### config.mk
export PLATFORM = asap7
export DESIGN_NAME = load_store_unit_flat
export DESIGN_NICKNAME = d
export VERILOG_FILES = /design/src/rtl/load_store_unit_if.sv /design/src/rtl/load_store_unit.sv /design/src/flat_wrapper.sv
export SDC_FILE = /design/constraint.sdc
export NUM_CORES = 1
export LEC_CHECK = 0
export BUFFER_PORTS_ARGS = -buffer_cell BUFx2_ASAP7_75t_R
export CAP_MARGIN = 20
export CORE_UTILIZATION = 58
export CORNER = TC
export DETAILED_ROUTE_END_ITERATION = 7
export GPL_ROUTABILITY_DRIVEN = 0
export MAX_ROUTING_LAYER = M5
export PLACE_DENSITY = 0.92
export RECOVER_POWER = 100
export SYNTH_ARGS = -nofsm -noshare
export SYNTH_HDL_FRONTEND = slang
export SYNTH_SLANG_ARGS = --single-unit
### constraint.sdc
# times in ps, capacitances in fF
create_clock -name clk -period 447 [get_ports clk]
set_input_delay 22.35 -clock clk [delete_from_list [all_inputs] [get_ports clk]]
set_output_delay 22.35 -clock clk [all_outputs]
set_load 2 [all_outputs]
### src/rtl/load_store_unit_if.sv
// Data-memory bus between the load/store unit (master) and a variable-latency memory (slave).
// The request side is registered in the master; the memory answers with ack plus read data.
interface load_store_unit_if;
    logic        mem_req;
    logic        mem_we;
    logic [31:0] mem_addr;
    logic [3:0]  mem_be;
    logic [31:0] mem_wdata;
    logic [31:0] mem_rdata;
    logic        mem_ack;

    modport master (
        output mem_req, mem_we, mem_addr, mem_be, mem_wdata,
        input  mem_rdata, mem_ack
    );

    modport slave (
        input  mem_req, mem_we, mem_addr, mem_be, mem_wdata,
        output mem_rdata, mem_ack
    );
endinterface

### src/rtl/load_store_unit.sv
// Memory-access stage: byte/half/word lane steering, load extension, misalignment check and a
// bus watchdog around a req/ack handshake; stalls the core while an access is outstanding.
module load_store_unit #(
    parameter int TIMEOUT_CYCLES = 16,
    parameter int CNT_W          = 8
) (
    input  logic                     clk,
    input  logic                     rst_n,
    input  logic                     MemRead,
    input  logic                     MemWrite,
    input  logic [1:0]               MemSize,
    input  logic                     MemSigned,
    input  logic [31:0]              ALUresult,
    input  logic [31:0]              Rt_Data,
    output logic [31:0]              ReadData,
    output logic                     stall,
    output logic                     misaligned,
    output logic                     bus_error,
    load_store_unit_if.master        mem
);

    typedef enum logic [1:0] {IDLE, REQ, DONE} state_t;

    localparam bit               WDOG_EN  = (TIMEOUT_CYCLES != 0);
    localparam logic [CNT_W-1:0] CNT_LAST = CNT_W'(TIMEOUT_CYCLES - 1);

    state_t           state_q, state_d;
    logic [CNT_W-1:0] cnt_q, cnt_d;
    logic             req_q, req_d;
    logic             we_q, we_d;
    logic [31:0]      addr_q, addr_d;
    logic [3:0]       be_q, be_d;
    logic [31:0]      wdata_q, wdata_d;
    logic [31:0]      rd_q, rd_d;
    logic             mis_q, mis_d;
    logic             berr_q, berr_d;
    logic [1:0]       size_q, size_d;
    logic [1:0]       off_q, off_d;
    logic             sgn_q, sgn_d;

    logic             acc;
    logic             illegal;
    logic [3:0]       be_in;
    logic [31:0]      wdata_in;
    logic [31:0]      lane;
    logic [31:0]      load_ext;
    logic             stall_c;

    // Legality, byte enables and lane-replicated store data from the presented instruction
    always_comb begin
        acc      = MemRead | MemWrite;
        illegal  = 1'b0;
        be_in    = 4'b0000;
        wdata_in = Rt_Data;
        case (MemSize)
            2'b00: begin
                be_in    = 4'b0001 << ALUresult[1:0];
                wdata_in = {4{Rt_Data[7:0]}};
            end
            2'b01: begin
                be_in    = ALUresult[1] ? 4'b1100 : 4'b0011;
                wdata_in = {2{Rt_Data[15:0]}};
                illegal  = ALUresult[0];
            end
            2'b10: begin
                be_in    = 4'b1111;
                illegal  = |ALUresult[1:0];
            end
            default: illegal = 1'b1;
        endcase
    end

    // Load lane select and extension, driven by the fields latched when the request was issued
    always_comb begin
        lane = mem.mem_rdata >> {off_q, 3'b000};
        case (size_q)
            2'b00:   load_ext = sgn_q ? {{24{lane[7]}}, lane[7:0]}   : {24'b0, lane[7:0]};
            2'b01:   load_ext = sgn_q ? {{16{lane[15]}}, lane[15:0]} : {16'b0, lane[15:0]};
            default: load_ext = mem.mem_rdata;
        endcase
    end

    always_comb begin
        state_d = state_q;
        cnt_d   = cnt_q;
        req_d   = req_q;
        we_d    = we_q;
        addr_d  = addr_q;
        be_d    = be_q;
        wdata_d = wdata_q;
        rd_d    = rd_q;
        mis_d   = 1'b0;
        berr_d  = 1'b0;
        size_d  = size_q;
        off_d   = off_q;
        sgn_d   = sgn_q;
        stall_c = 1'b0;
        case (state_q)
            IDLE: begin
                if (acc) begin
                    stall_c = 1'b1;
                    if (illegal) begin
                        state_d = DONE;
                        mis_d   = 1'b1;
                        if (!MemWrite) rd_d = '0;
                    end else begin
                        state_d = REQ;
                        req_d   = 1'b1;
                        we_d    = MemWrite;
                        addr_d  = {ALUresult[31:2], 2'b00};
                        be_d    = be_in;
                        wdata_d = wdata_in;
                        cnt_d   = '0;
                        size_d  = MemSize;
                        off_d   = ALUresult[1:0];
                        sgn_d   = MemSigned;
                    end
                end
            end
            REQ: begin
                stall_c = 1'b1;
                // An ack in the final watchdog cycle still completes the access normally
                if (mem.mem_ack) begin
                    req_d   = 1'b0;
                    state_d = DONE;
                    if (!we_q) rd_d = load_ext;
                end else if (WDOG_EN && (cnt_q == CNT_LAST)) begin
                    req_d   = 1'b0;
                    berr_d  = 1'b1;
                    state_d = DONE;
                    if (!we_q) rd_d = '0;
                end else begin
                    cnt_d = cnt_q + 1'b1;
                end
            end
            DONE:    state_d = IDLE;
            default: state_d = IDLE;
        endcase
    end

    always_ff @(posedge clk or negedge rst_n) begin
        if (!rst_n) begin
            state_q <= IDLE;
            cnt_q   <= '0;
            req_q   <= 1'b0;
            we_q    <= 1'b0;
            addr_q  <= '0;
            be_q    <= '0;
            wdata_q <= '0;
            rd_q    <= '0;
            mis_q   <= 1'b0;
            berr_q  <= 1'b0;
            size_q  <= '0;
            off_q   <= '0;
            sgn_q   <= 1'b0;
        end else begin
            state_q <= state_d;
            cnt_q   <= cnt_d;
            req_q   <= req_d;
            we_q    <= we_d;
            addr_q  <= addr_d;
            be_q    <= be_d;
            wdata_q <= wdata_d;
            rd_q    <= rd_d;
            mis_q   <= mis_d;
            berr_q  <= berr_d;
            size_q  <= size_d;
            off_q   <= off_d;
            sgn_q   <= sgn_d;
        end
    end

    // Stall is released while reset is held so the core is never frozen by an abandoned access
    assign stall         = stall_c & rst_n;
    assign ReadData      = rd_q;
    assign misaligned    = mis_q;
    assign bus_error     = berr_q;
    assign mem.mem_req   = req_q;
    assign mem.mem_we    = we_q;
    assign mem.mem_addr  = addr_q;
    assign mem.mem_be    = be_q;
    assign mem.mem_wdata = wdata_q;

endmodule

### src/flat_wrapper.sv
// flat-port wrapper written by rule: the top's interface ports become plain ports
module load_store_unit_flat 
#(
    parameter int TIMEOUT_CYCLES = 16,
    parameter int CNT_W          = 8
)
  (clk, rst_n, MemRead, MemWrite, MemSize, MemSigned, ALUresult, Rt_Data, ReadData, stall, misaligned, bus_error, mem_mem_req, mem_mem_we, mem_mem_addr, mem_mem_be, mem_mem_wdata, mem_mem_rdata, mem_mem_ack);
  load_store_unit_if mem_i ();
  input  logic clk;
  input  logic rst_n;
  input  logic MemRead;
  input  logic MemWrite;
  input  logic [1:0] MemSize;
  input  logic MemSigned;
  input  logic [31:0] ALUresult;
  input  logic [31:0] Rt_Data;
  output logic [31:0] ReadData;
  output logic stall;
  output logic misaligned;
  output logic bus_error;
  output wire logic [$bits(mem_i.mem_req)-1:0] mem_mem_req;
  output wire logic [$bits(mem_i.mem_we)-1:0] mem_mem_we;
  output wire logic [$bits(mem_i.mem_addr)-1:0] mem_mem_addr;
  output wire logic [$bits(mem_i.mem_be)-1:0] mem_mem_be;
  output wire logic [$bits(mem_i.mem_wdata)-1:0] mem_mem_wdata;
  input wire logic [$bits(mem_i.mem_rdata)-1:0] mem_mem_rdata;
  input wire logic [$bits(mem_i.mem_ack)-1:0] mem_mem_ack;
  assign mem_mem_req = mem_i.mem_req;
  assign mem_mem_we = mem_i.mem_we;
  assign mem_mem_addr = mem_i.mem_addr;
  assign mem_mem_be = mem_i.mem_be;
  assign mem_mem_wdata = mem_i.mem_wdata;
  assign mem_i.mem_rdata = mem_mem_rdata;
  assign mem_i.mem_ack = mem_mem_ack;
  load_store_unit #(.TIMEOUT_CYCLES(TIMEOUT_CYCLES), .CNT_W(CNT_W)) u_core (.clk(clk), .rst_n(rst_n), .MemRead(MemRead), .MemWrite(MemWrite), .MemSize(MemSize), .MemSigned(MemSigned), .ALUresult(ALUresult), .Rt_Data(Rt_Data), .ReadData(ReadData), .stall(stall), .misaligned(misaligned), .bus_error(bus_error), .mem(mem_i));
endmodule
### Word-level counts from Yosys, hierarchy flattened

Index checks and enable logic that the tools add are counted.

| storage, ports and cells | value |
|---|---|
| RAM bits | 0 |
| memories | 0 |
| bits in read-only memories | 0 |
| latch bits | 0 |
| flip-flop bits (word level) | 117 |

| cells by class | value |
|---|---|
| reduce and logical (&&, ||, !) cells | 10 |
| add/sub/neg operators | 1 |
| div/mod/pow operators | 0 |
| $lt $le $gt $ge | 0 |
| bitwise gates (word level) | 3 |
| shifts and indexed selects | 2 |
| equal/unequal tests | 13 |
| multiplexer cells | 38 |
| multipliers | 0 |

Operator list:

| operator | count |
|---|---|
| 32-bit 2-to-1 mux | 9 |
| 32-bit one-hot mux with 2 select lines | 3 |
| 8-bit 2-to-1 mux | 4 |
| 32-bit by 5-bit right shift with 16-bit output | 1 |
| 8-bit one-hot mux with 2 select lines | 1 |
| 4-bit one-hot mux with 3 select lines | 1 |
| 1-bit 2-to-1 mux | 11 |
| 2-bit inequality test (second input constant) | 5 |
| 8-bit by 1-bit adder with 8-bit output (second input constant) | 1 |
| 8-bit by 4-bit == test with 1-bit output (second input constant) | 1 |
| 2-bit 2-to-1 mux | 4 |
| 2-bit by 1-bit == test with 1-bit output (second input constant) | 3 |
| 2-bit logical NOT | 3 |
| 6-bit AND reduction | 1 |
| 5-bit AND reduction | 1 |
| 4-bit 2-to-1 mux | 1 |
| 2-bit by 1-bit inequality test with 1-bit output (second input constant) | 2 |
| 1-bit one-hot mux with 2 select lines | 2 |
| 2-bit one-hot mux with 2 select lines | 1 |
| 4-bit AND reduction | 1 |
| 1-bit by 2-bit left shift with 4-bit output (first input constant) | 1 |
| 3-bit by 2-bit inequality test with 1-bit output (second input constant) | 1 |
| 1-bit one-hot mux with 3 select lines | 1 |
| 3-bit AND reduction | 1 |
| 7 further kinds | 7 |

### Longest topological paths before layout

Gate-level depths: netlist of the first run.

| logic depth | value |
|---|---|
| depth after elaboration | 6 |
| mapped depth | 9 |
| depth with buffers taken out | 5 |

### Worst setup path before layout of the first run

No wires, ideal clock.

| timing path | value |
|---|---|
| path type | register to register |
| start | register u_core.off_q[0] |
| end | register u_core.rd_q[15], in the netlist u_core.ReadData[15] |
| stages on the path, launching flop included | 7 |
| path buffers | 2 |
| data arrival time | 278.5 ps |
| period minus slack after synthesis | 306.4 ps |
| required time | 419.1 ps |
| setup slack | 140.6 ps |
| setup time | 27.9 ps |
| cells stage by stage | DFFASRHQNx1 -> BUFx3 -> OA211x2 -> OR4x1 -> BUFx2 -> OA211x2 -> OAI22x1 |

| between the ends | value |
|---|---|
| word-level cells in the longest chain between the ends | 6 |
| elaborated cells on any way between the ends | 7 |

RTL lines:

| element | line | source |
|---|---|---|
| from (decl) | load_store_unit.sv:38 | `logic [1:0] off_q, off_d;` |
| from (signal assigned) | load_store_unit.sv:154 | `off_q <= '0;` |
| from (signal assigned) | load_store_unit.sv:168 | `off_q <= off_d;` |
| 32-bit by 5-bit right shift with 16-bit output * | load_store_unit.sv:75 | `lane = mem.mem_rdata >> {off_q, 3'b000};` |
| 32-bit 2-to-1 mux, on equally long branches | load_store_unit.sv:78, load_store_unit.sv:77 |  |
| 32-bit one-hot mux with 2 select lines * | load_store_unit.sv:76 | `case (size_q)` |
| 32-bit 2-to-1 mux * | load_store_unit.sv:126 | `if (!we_q) rd_d = load_ext;` |
| 32-bit 2-to-1 mux * | load_store_unit.sv:123 | `if (mem.mem_ack) begin` |
| 32-bit one-hot mux with 2 select lines * | load_store_unit.sv:98 | `case (state_q)` |
| to (signal assigned) | load_store_unit.sv:164 | `rd_q <= rd_d;` |
| to (decl) | load_store_unit.sv:34 | `logic [31:0] rd_q, rd_d;` |

Mark *: on every way between the ends. The rest lies on a longest branch, timed or not. The select of a mux whose other input is x is not followed.
A chain may end at the register's enable or synchronous reset.

### Final worst setup path of the first run

| timing path | value |
|---|---|
| start | register u_core.state_q[0] |
| end | register u_core.sgn_q |

| between the ends | value |
|---|---|
| word-level cells in the longest chain between the ends | 2 |

RTL lines:

| element | line | source |
|---|---|---|
| from (decl) | load_store_unit.sv:27 | `state_t state_q, state_d;` |
| from (signal assigned) | load_store_unit.sv:157 | `state_q <= state_d;` |
| 2-bit logical NOT | load_store_unit.sv:98 |  |
| 3-bit AND reduction (no source line) | -- |  |
| to (signal assigned) | load_store_unit.sv:169 | `sgn_q <= sgn_d;` |
| to (decl) | load_store_unit.sv:39 | `logic sgn_q, sgn_d;` |

No other way between the ends.

==> results.toml, run 1 <==
[logic_synthesis]
netlist_area_um2 = 94.8
ys_warn_count = 1
ys_seq_elements = 117
synth_ff_type = "DFFASRHQNx1"
syn_inst = 698
ys_types = 30
synth_top_cell_area_share_pct = 46.8
ys_seq_area_share_pct = 46.8
syn_area_per_cell_um2 = 0.136
synth_top_cell_by_area = "DFFASRHQNx1"
synth_area_leaders = "DFFASRHQNx1 47%, AO21x1 7.0%, OA211x2 6.5%"
async_flop_share_pct = 100

[clock_tree]
cts.sinks = 117
clockRootBuffer = "BUFx4"
clkSlewWorstSetupHoldPaths_ps = 14
cts_resized = 0
cts_tree = "done"
numCtsBuffers = 17
cts.htree.levels = 4
cts.path.max_buffers = 2
clk_latency_ps = 83

[placement]
io_buffers = 206
place_hpwl_mm = 1.58
dp_cells = 1074
placed_cell_area_um2 = 114

[global_routing]
grt_use_m4_pct = 6.20
gr-total-overflow = 0
grt.busiest_layer = "M3"
m2_usage_pct = 30.6
grt_pass1_vias = 8373
grt.total_usage_pct = 19.9
grt_use_m3_pct = 32.6
grt_pass1_wl_mm = 4.18
grt_start_max_net_pins = 118

[floorplan]
core_area_um2 = 162
ios = 209
die_w_um = 14.8
chipHeight_um = 14.8
rows = 47
initial_core_util_pct = 58.6
design.die.area_um2 = 219

[worst_setup_path]
cp.required_ps = 510
cp-end-kind = "flop"
startpoint_type = "flop"
cp_slowest_cell = "OA211x2"
path_cells = "AND2x2 > OA211x2 > BUFx2 > NOR2x1 > AO21x1 > BUFx2"
path_common_cell = "BUFx2"
cp.arrival_ps = 434
worstPathMaxFanout = 51
cp_slowest_stage_delay_ps = 85
crit_type = "reg -> reg"

[hold_path]
min_path_type = "in -> reg"

[sta]
post-route-min-period_ps = 371
slew_viol_final = 118
rsz0062_at_grt = "false"
timing.fmax_mhz = 2700
finalSetupViolCount = 0
worstMarginPinSlew_ps = 589
slew_headroom_pct = -84.1
fin_crit_sh_pct = 82.9
hold_viol = 0
fin_skew_ps = 5.29
setup-tns-final_ps = 0

[routing]
dr_wl_m3_mm = 1.41
m2_length_um = 772
vias_per_cell = 6.83
antenna_left = 0
drc = 0
drt_iter0_drc = 255
wl_m4_um = 423
vias = 8866
drtPass1Iterations = 4
wl_per_cell_um = 2.11
wirelength_mm = 2.74

[run]
max_cap_viol_count = 1

[power]
p_leak_nw = 97.5
power_density_mw_per_mm2 = 13100
power.total_w = 0.00174
ir_worst_vdd_mv = 4.02

[cells_and_area]
layout_commonest_cell = "BUFx2"
final_cell_count_no_fill = 1298
layout_common_cells = "404 x BUFx2, 138 x INVx1, 117 x DFFASRHQNx1, 117 x TIEHIx1, 76 x AO21x1"
syn_to_final_growth_pct = 40.6
final_nets = 1295
diodes = 0
final_area_um2 = 133
drive_gt1_share_pct = 49.4

[run_status]
outcome = "complete, but fails checks"
violations = "capacitance limit, slew limit"
[sequential cells by signal (all words and copies together) (netlist names)]
signal                flops
u_core.ReadData          32
u_core.mem.mem_wdata     32
u_core.mem.mem_addr      30
u_core.cnt_q              8
u_core.mem.mem_be         4
u_core.off_q              2
u_core.size_q             2
u_core.state_q            2
u_core.bus_error          1
u_core.mem.mem_req        1
u_core.mem.mem_we         1
u_core.misaligned         1
u_core.sgn_q              1
[power by group]
part           switching (W)  internal (W)  leakage (nW)
clock               0.000129      0.000207          7.06
combinational       0.000436      0.000395          71.0
sequential         0.0000970      0.000479          19.5
total               0.000663       0.00108          97.5
[through the flow]
stage / hold slack (ps) / worst slack (ps) / util (%)
after detailed placement: 47.8 / 107 / 70.7
after global placement: 47.2 / 111 / 70.7
after global routing: 0.0722 / 69.1 / 82.4
final: 4.51 / 76.3 / 82.4
after CTS: 0.466 / 101 / 82.1
after floorplan: 1.19 / 141 / -
[cell type report]
type,instances,area [µm²]
clock buffer,25,4.49
clock inverter,7,0.525
fill,587,28.5
inverter,138,6.04
multi-input combinational,390,40.0
sequential,117,44.4
tap,94,2.74
tie,119,5.21
timing repair buffer,408,29.9
[synthesized netlist by cell type (2+ instances only)]
cell	count
AO21x1	76
XOR2x2	2
BUFx6f	7
OR3x1	9
NOR3x1	2
OR2x2	4
AO22x1	7
OR4x1	6
NOR2x1	3
BUFx3	3
NAND2x1	50
AO221x1	6
BUFx2	41
AOI21x1	30
DFFASRHQNx1	117
OA21x2	29
OAI21x1	7
INVx1	138
AND3x1	5
AO32x1	15
AND2x2	64
OA211x2	53
OAI22x1	17
[kinds of logic (layout without fill, tap and decap cells)]
logic type	count (synthesis)	count (layout)	share of synthesized area, %
xor gates and xnor gates	2	2	0.338
DFF	117	117	46.8
AOI/OAI and AO/OA	242	242	27.9
buffers and inverters	189	578	10.9
other	2	119	0.0923
and+or+nand+nor	146	146	14.0
[layer usage]
layer	share of wire (%)	vias up
M7	0	-
M6	0	0
M5	4.8	0
M4	15	142
M3	52	933
M2	28	4617
M1	-	3174
[worst max-delay path, delay by kind of cell (launching register included)]
kind,cells,cell delay (ps)
compound gates,2,104
buf+inv,2,91
flops,1,81
simple gates,2,54
[what timing repair did]
item / 4_1_cts / 5_1_grt
hold buffers: 183 / 9
setup buffers: 0 / 0
endpoints found under the hold margin: 219 / 25
[path summary, 6_finish.rpt]
kind                                           from                       to  slack [ps]  cells past startpoint
max in group asynchronous                     rst_n  u_core.mem.mem_addr[31]         211                      4
worst max register to register    u_core.state_q[0]             u_core.sgn_q          76                      6
worst max-delay path              u_core.state_q[0]             u_core.sgn_q          76                      6
worst min register to register  u_core.ReadData[26]      u_core.ReadData[26]          58                      1
worst min-delay path              mem_mem_rdata[30]      u_core.ReadData[30]           5                      5
min in group asynchronous                     rst_n        u_core.state_q[1]          86                      4
No activity file was read; power rests on OpenSTA's default activity.
==> run 2, diff against run 1 <==
Settings changed: CORE_UTILIZATION 58 to 54, PLACE_DENSITY 0.92 to 0.87.
Clock period 447 ps to 370 ps, I/O delays scaled along.
==> run 2 against run 1 <==
  * The run still ends with capacitance limit, slew limit unresolved
  * Clock power grew 26%
  * Highest routed layer unchanged
  * Combinational power grew 24%
  * Cell area up 1.6%
  * First-iteration DRC count fell by 22%
  * Sequential cell count stayed put
==> results.toml, run 2 (synthesized netlist as in run 1, its figures left out) <==
[run_status]
outcome = "complete, but fails checks"
violations = "capacitance limit, slew limit"

[power]
power_density_mw_per_mm2 = 15800
ir_worst_vdd_mv = 4.54
p_leak_nw = 100
power.total_w = 0.00213

[sta]
setup-tns-final_ps = 0
slew_headroom_pct = -67.7
post-route-min-period_ps = 345
slew_viol_final = 118
fin_skew_ps = 4.70
worstMarginPinSlew_ps = 537
hold_viol = 0
timing.fmax_mhz = 2890
hold_ws_ps = 3.45
fin_crit_sh_pct = 93.4
rsz0062_at_grt = "false"
finalSetupViolCount = 0

[worst_setup_path]
rr_endpoint = "u_core.ReadData[19]"
crit_path_end = "u_core.ReadData[19]"
cp-end-kind = "flop"
startpoint_type = "flop"
reg2reg_slack_ps = 25
crit_type = "reg -> reg"
worstPathMaxFanout = 16
rr_worst_depth = 6
cp.arrival_ps = 402
regToRegStartpoint = "u_core.off_q[1]"
crit_start = "u_core.off_q[1]"
cp.required_ps = 426

[routing]
wl_per_cell_um = 2.07
wl_m4_um = 396
wirelength_mm = 2.75
drc = 0
m2_length_um = 786
highest_layer = "M5"
antenna_left = 0
drt_iter0_drc = 198
dr_wl_m3_mm = 1.44
vias = 8902
drtPass1Iterations = 4
vias_per_cell = 6.71

[floorplan]
die_w_um = 15.2
core_area_um2 = 171
design.die.area_um2 = 232
rows = 48
ios = 209
initial_core_util_pct = 55.5
chipHeight_um = 15.2

[global_routing]
grt.total_usage_pct = 18.9
grt_pass1_wl_mm = 4.27
grt_start_max_net_pins = 118
gr-total-overflow = 0
grt_pass1_vias = 8577

[clock_tree]
cts.sinks = 117
numCtsBuffers = 17
postCtsSetupRepairBufs = 0
cts_tree = "done"
clkSlewWorstSetupHoldPaths_ps = 15
clockRootBuffer = "BUFx4"
clk_latency_ps = 82
cts_resized = 0
cts.path.max_buffers = 2
cts.htree.levels = 4

[placement]
io_buffers = 206
place_hpwl_mm = 1.59
dp_cells = 1082

[cells_and_area]
diodes = 0
layout_common_cells = "423 x BUFx2, 138 x INVx1, 117 x DFFASRHQNx1, 117 x TIEHIx1, 76 x AO21x1"
final_util_pct = 79.3
syn_to_final_growth_pct = 42.8
drive_gt1_share_pct = 50.5
fillCellCount = 694
final_cell_count_no_fill = 1326
layout_commonest_cell = "BUFx2"
final_nets = 1321

[run]
max_cap_viol_count = 1

[hold_path]
min_path_type = "in -> reg"
[run 2: routing by layer]
layer / vias up / global-route usage [%]
M1: 3226 / -
M2: 4620 / 29.0
M3: 914 / 32.1
M4: 142 / 4.86
M5: 0 / 4.56
M6: 0 / -
M7: - / -
[run 2: how the worst min path moves through the flow]
stage | end | cells past startpoint | start | slack [ps]
6_report | u_core.ReadData[29] | 5 | mem_mem_rdata[29] | 3
5_1_grt | u_core.ReadData[13] | 4 | mem_mem_rdata[13] | 0.4
4_1_cts | u_core.mem.mem_wdata[17] | 5 | Rt_Data[1] | 0.2
3_5_place_dp | u_core.sgn_q | 2 | MemSigned | 44
3_3_place_gp | u_core.sgn_q | 2 | MemSigned | 43
2_1_floorplan | u_core.ReadData[0] | 0 | rst_n | -3
[run 2: layout make-up]
cell class | count | area [µm²] | area share, %
Clock buffer | 23 | 4.43 | 3.27
Clock inverter | 9 | 0.773 | 0.571
Inverter | 138 | 6.04 | 4.46
Multi-Input combinational cell | 390 | 40.0 | 29.5
Sequential cell | 117 | 44.4 | 32.8
Tap cell | 96 | 2.80 | 2.07
Tie cell | 119 | 5.21 | 3.84
Timing Repair Buffer | 434 | 31.8 | 23.5
[run 2: power breakdown]
group	internal [W]	switching, W
Combinational	0.000490	0.000536
Sequential	0.000578	0.000104
Clock	0.000256	0.000169
Total	0.00132	0.000809
[run 2: worst max-delay path, cell delays in order (launching register included)]
cell and delay, ps:
DFFASRHQNx1 86, INVx1 20, BUFx2 33, OA21x2 29
OR4x1 69, OA211x2 62, OAI22x1 17
[run 2: what timing repair did]
item / 4_1_cts / 5_1_grt
endpoints found under the hold margin: 221 / 10
hold buffers: 207 / 5
setup endpoints to repair: 0 / 0
[run 2: through the flow]
stage	instance area, µm²	worst slack, ps
final	135	24.5
after global routing	135	9.36
after detailed placement	115	42.5
after CTS	135	36.7
after global placement	115	47.4
after floorplan	99.9	63.6
==> run 3, diff against run 2 <==
Settings changed: CAP_MARGIN 20 to default, CTS_BUF_LIST from default to BUFx4_ASAP7_75t_R BUFx8_ASAP7_75t_R BUFx16f_ASAP7_75t_R, GPL_TIMING_DRIVEN from default to 1.
==> run 3 against run 2 <==
  * The run ends with slew limit, setup timing unresolved
  * Clock skew is 1.7 ps higher
  * Setup slack lost 25 ps
  * Sequential power grew 2%
  * Final cell count increased by 12%
  * Largest cell class unchanged
  * Highest routed layer unchanged
==> results.toml, run 3 (synthesized netlist as in run 1, its figures left out) <==
[worst_setup_path]
cp-end-kind = "flop"
reg2reg_slack_ps = -0.8
worstPathMaxFanout = 33
cp.arrival_ps = 467
crit_type = "reg -> reg"
cp.required_ps = 466
regToRegStartpoint = "u_core.state_q[1]"
rr_worst_depth = 7
startpoint_type = "flop"
rr_endpoint = "u_core.mem.mem_addr[17]"

[routing]
vias = 10378
drtPass1Iterations = 4
vias_per_cell = 7.01
antenna_left = 0
dr_wl_m3_mm = 1.83
drt_iter0_drc = 342
wirelength_mm = 3.50
m2_length_um = 896
wl_m4_um = 575
drc = 0
wl_per_cell_um = 2.36

[global_routing]
grt.total_usage_pct = 19.4
grt_pass1_wl_mm = 4.37
gr-total-overflow = 0
grt_start_max_net_pins = 118
grt_pass1_vias = 8647

[power]
p_seq_share_pct = 28.9
pwr-share-comb_pct = 48.8
p_switching_w = 0.000913
ir_worst_vdd_mv = 5.83
internal-power_w = 0.00148
swShare_pct = 38.1
p_leak_nw = 116
power_density_mw_per_mm2 = 16200
pwr-share-clk_pct = 22.3
power.total_w = 0.00240

[run]
max_cap_viol_count = 0

[cells_and_area]
final_util_pct = 86.7
syn_to_final_growth_pct = 56.2
final_nets = 1476
layout_common_cells = "574 x BUFx2, 138 x INVx1, 117 x DFFASRHQNx1, 117 x TIEHIx1, 76 x AO21x1"
fillCellCount = 571
final_cell_count_no_fill = 1481
diodes = 0
drive_gt1_share_pct = 56.0
layout_commonest_cell = "BUFx2"

[clock_tree]
cts_resized = 0
cts_tree = "done"
cts.path.max_buffers = 2
clockRootBuffer = "BUFx4"
numCtsBuffers = 17
clkSlewWorstSetupHoldPaths_ps = 14
cts.sinks = 117
cts.htree.levels = 4
clk_latency_ps = 105

[run_status]
outcome = "complete, but fails checks"
violations = "slew limit, setup timing"

[placement]
place_hpwl_mm = 1.59
dp_cells = 1082
io_buffers = 206
pre_cts_ws_ps = 42.5

[sta]
slew_headroom_pct = -16.0
timing.fmax_mhz = 2700
fin_skew_ps = 6.36
hold_ws_ps = 2.49
finalSetupViolCount = 1
setup_ws_ps = -0.763
post-route-min-period_ps = 371
hold_viol = 0
slew_viol_final = 75
worstMarginPinSlew_ps = 371
fin_crit_sh_pct = 100

[hold_path]
min_to = "u_core.off_q[1]"
min_path_type = "in -> reg"
min-delay-start = "ALUresult[1]"
whs_path_depth = 5

[floorplan]
initial_core_util_pct = 55.5
core_area_um2 = 171
ios = 209
design.die.area_um2 = 232
rows = 48
die_w_um = 15.2
chipHeight_um = 15.2
## run 3: layout make-up
| class | instances | area (µm²) | area share, % |
|---|---|---|---|
| Inverter | 138 | 6.04 | 4.08 |
| Tap cell | 96 | 2.80 | 1.89 |
| Sequential cell | 117 | 44.4 | 30.0 |
| Clock inverter | 13 | 1.01 | 0.680 |
| Tie cell | 119 | 5.21 | 3.52 |
| Timing Repair Buffer | 589 | 43.2 | 29.2 |
| Clock buffer | 19 | 5.51 | 3.72 |
| Multi-Input combinational cell | 390 | 40.0 | 27.0 |
## run 3: power by group through the flow
stage	logic [W]	clock network (W)	registers, W
floorplan	0.000735	0	0.000662
global placement	0.000942	0	0.000680
detailed placement	0.000952	0	0.000682
CTS	0.00106	0.000525	0.000677
global route	0.00120	0.000545	0.000698
finish	0.00117	0.000534	0.000693
## run 3: how the worst max path moves through the flow
| stage | start | endpoint | slack (ps) | cells past startpoint |
|---|---|---|---|---|
| finish | u_core.state_q[1] | u_core.mem.mem_addr[17] | -0.8 | 7 |
| global placement | u_core.off_q[1] | u_core.ReadData[27] | 47 | 6 |
| floorplan | u_core.off_q[0] | u_core.ReadData[15] | 64 | 6 |
| detailed placement | u_core.off_q[1] | u_core.ReadData[18] | 42 | 6 |
| CTS | u_core.state_q[1] | u_core.mem.mem_addr[20] | 22 | 7 |
| global route | u_core.state_q[1] | u_core.mem.mem_addr[17] | -0.08 | 7 |
## run 3: layer usage
layer	vias to the layer above	part of all wire [%]	global-route usage, %
M1	3536	-	-
M2	5258	26	30.3
M3	1335	52	32.6
M4	249	16	4.96
M5	0	5.4	4.70
M6	0	0	-
M7	-	0	-
## run 3: repair_timing
| action | CTS | global route |
|---|---|---|
| hold endpoints to repair | 227 | 171 |
| hold buffers | 225 | 142 |
| setup buffers | 0 | 0 |
| setup endpoints to repair | 0 | 0 |
## run 3: per-stage QoR
stage               setup TNS (ps)  cell area [µm²]
global placement                 0              115
detailed placement               0              115
floorplan                        0             99.9
global route               -0.0768              148
CTS                              0              138
finish                      -0.763              148
## run 3: worst max-delay path: stages, from the launching register on
cell	delay, ps
DFFASRHQNx1	85
AND2x2	39
OA211x2	75
BUFx3	55
AND2x2	31
BUFx2	19
AO21x1	22
BUFx2	22
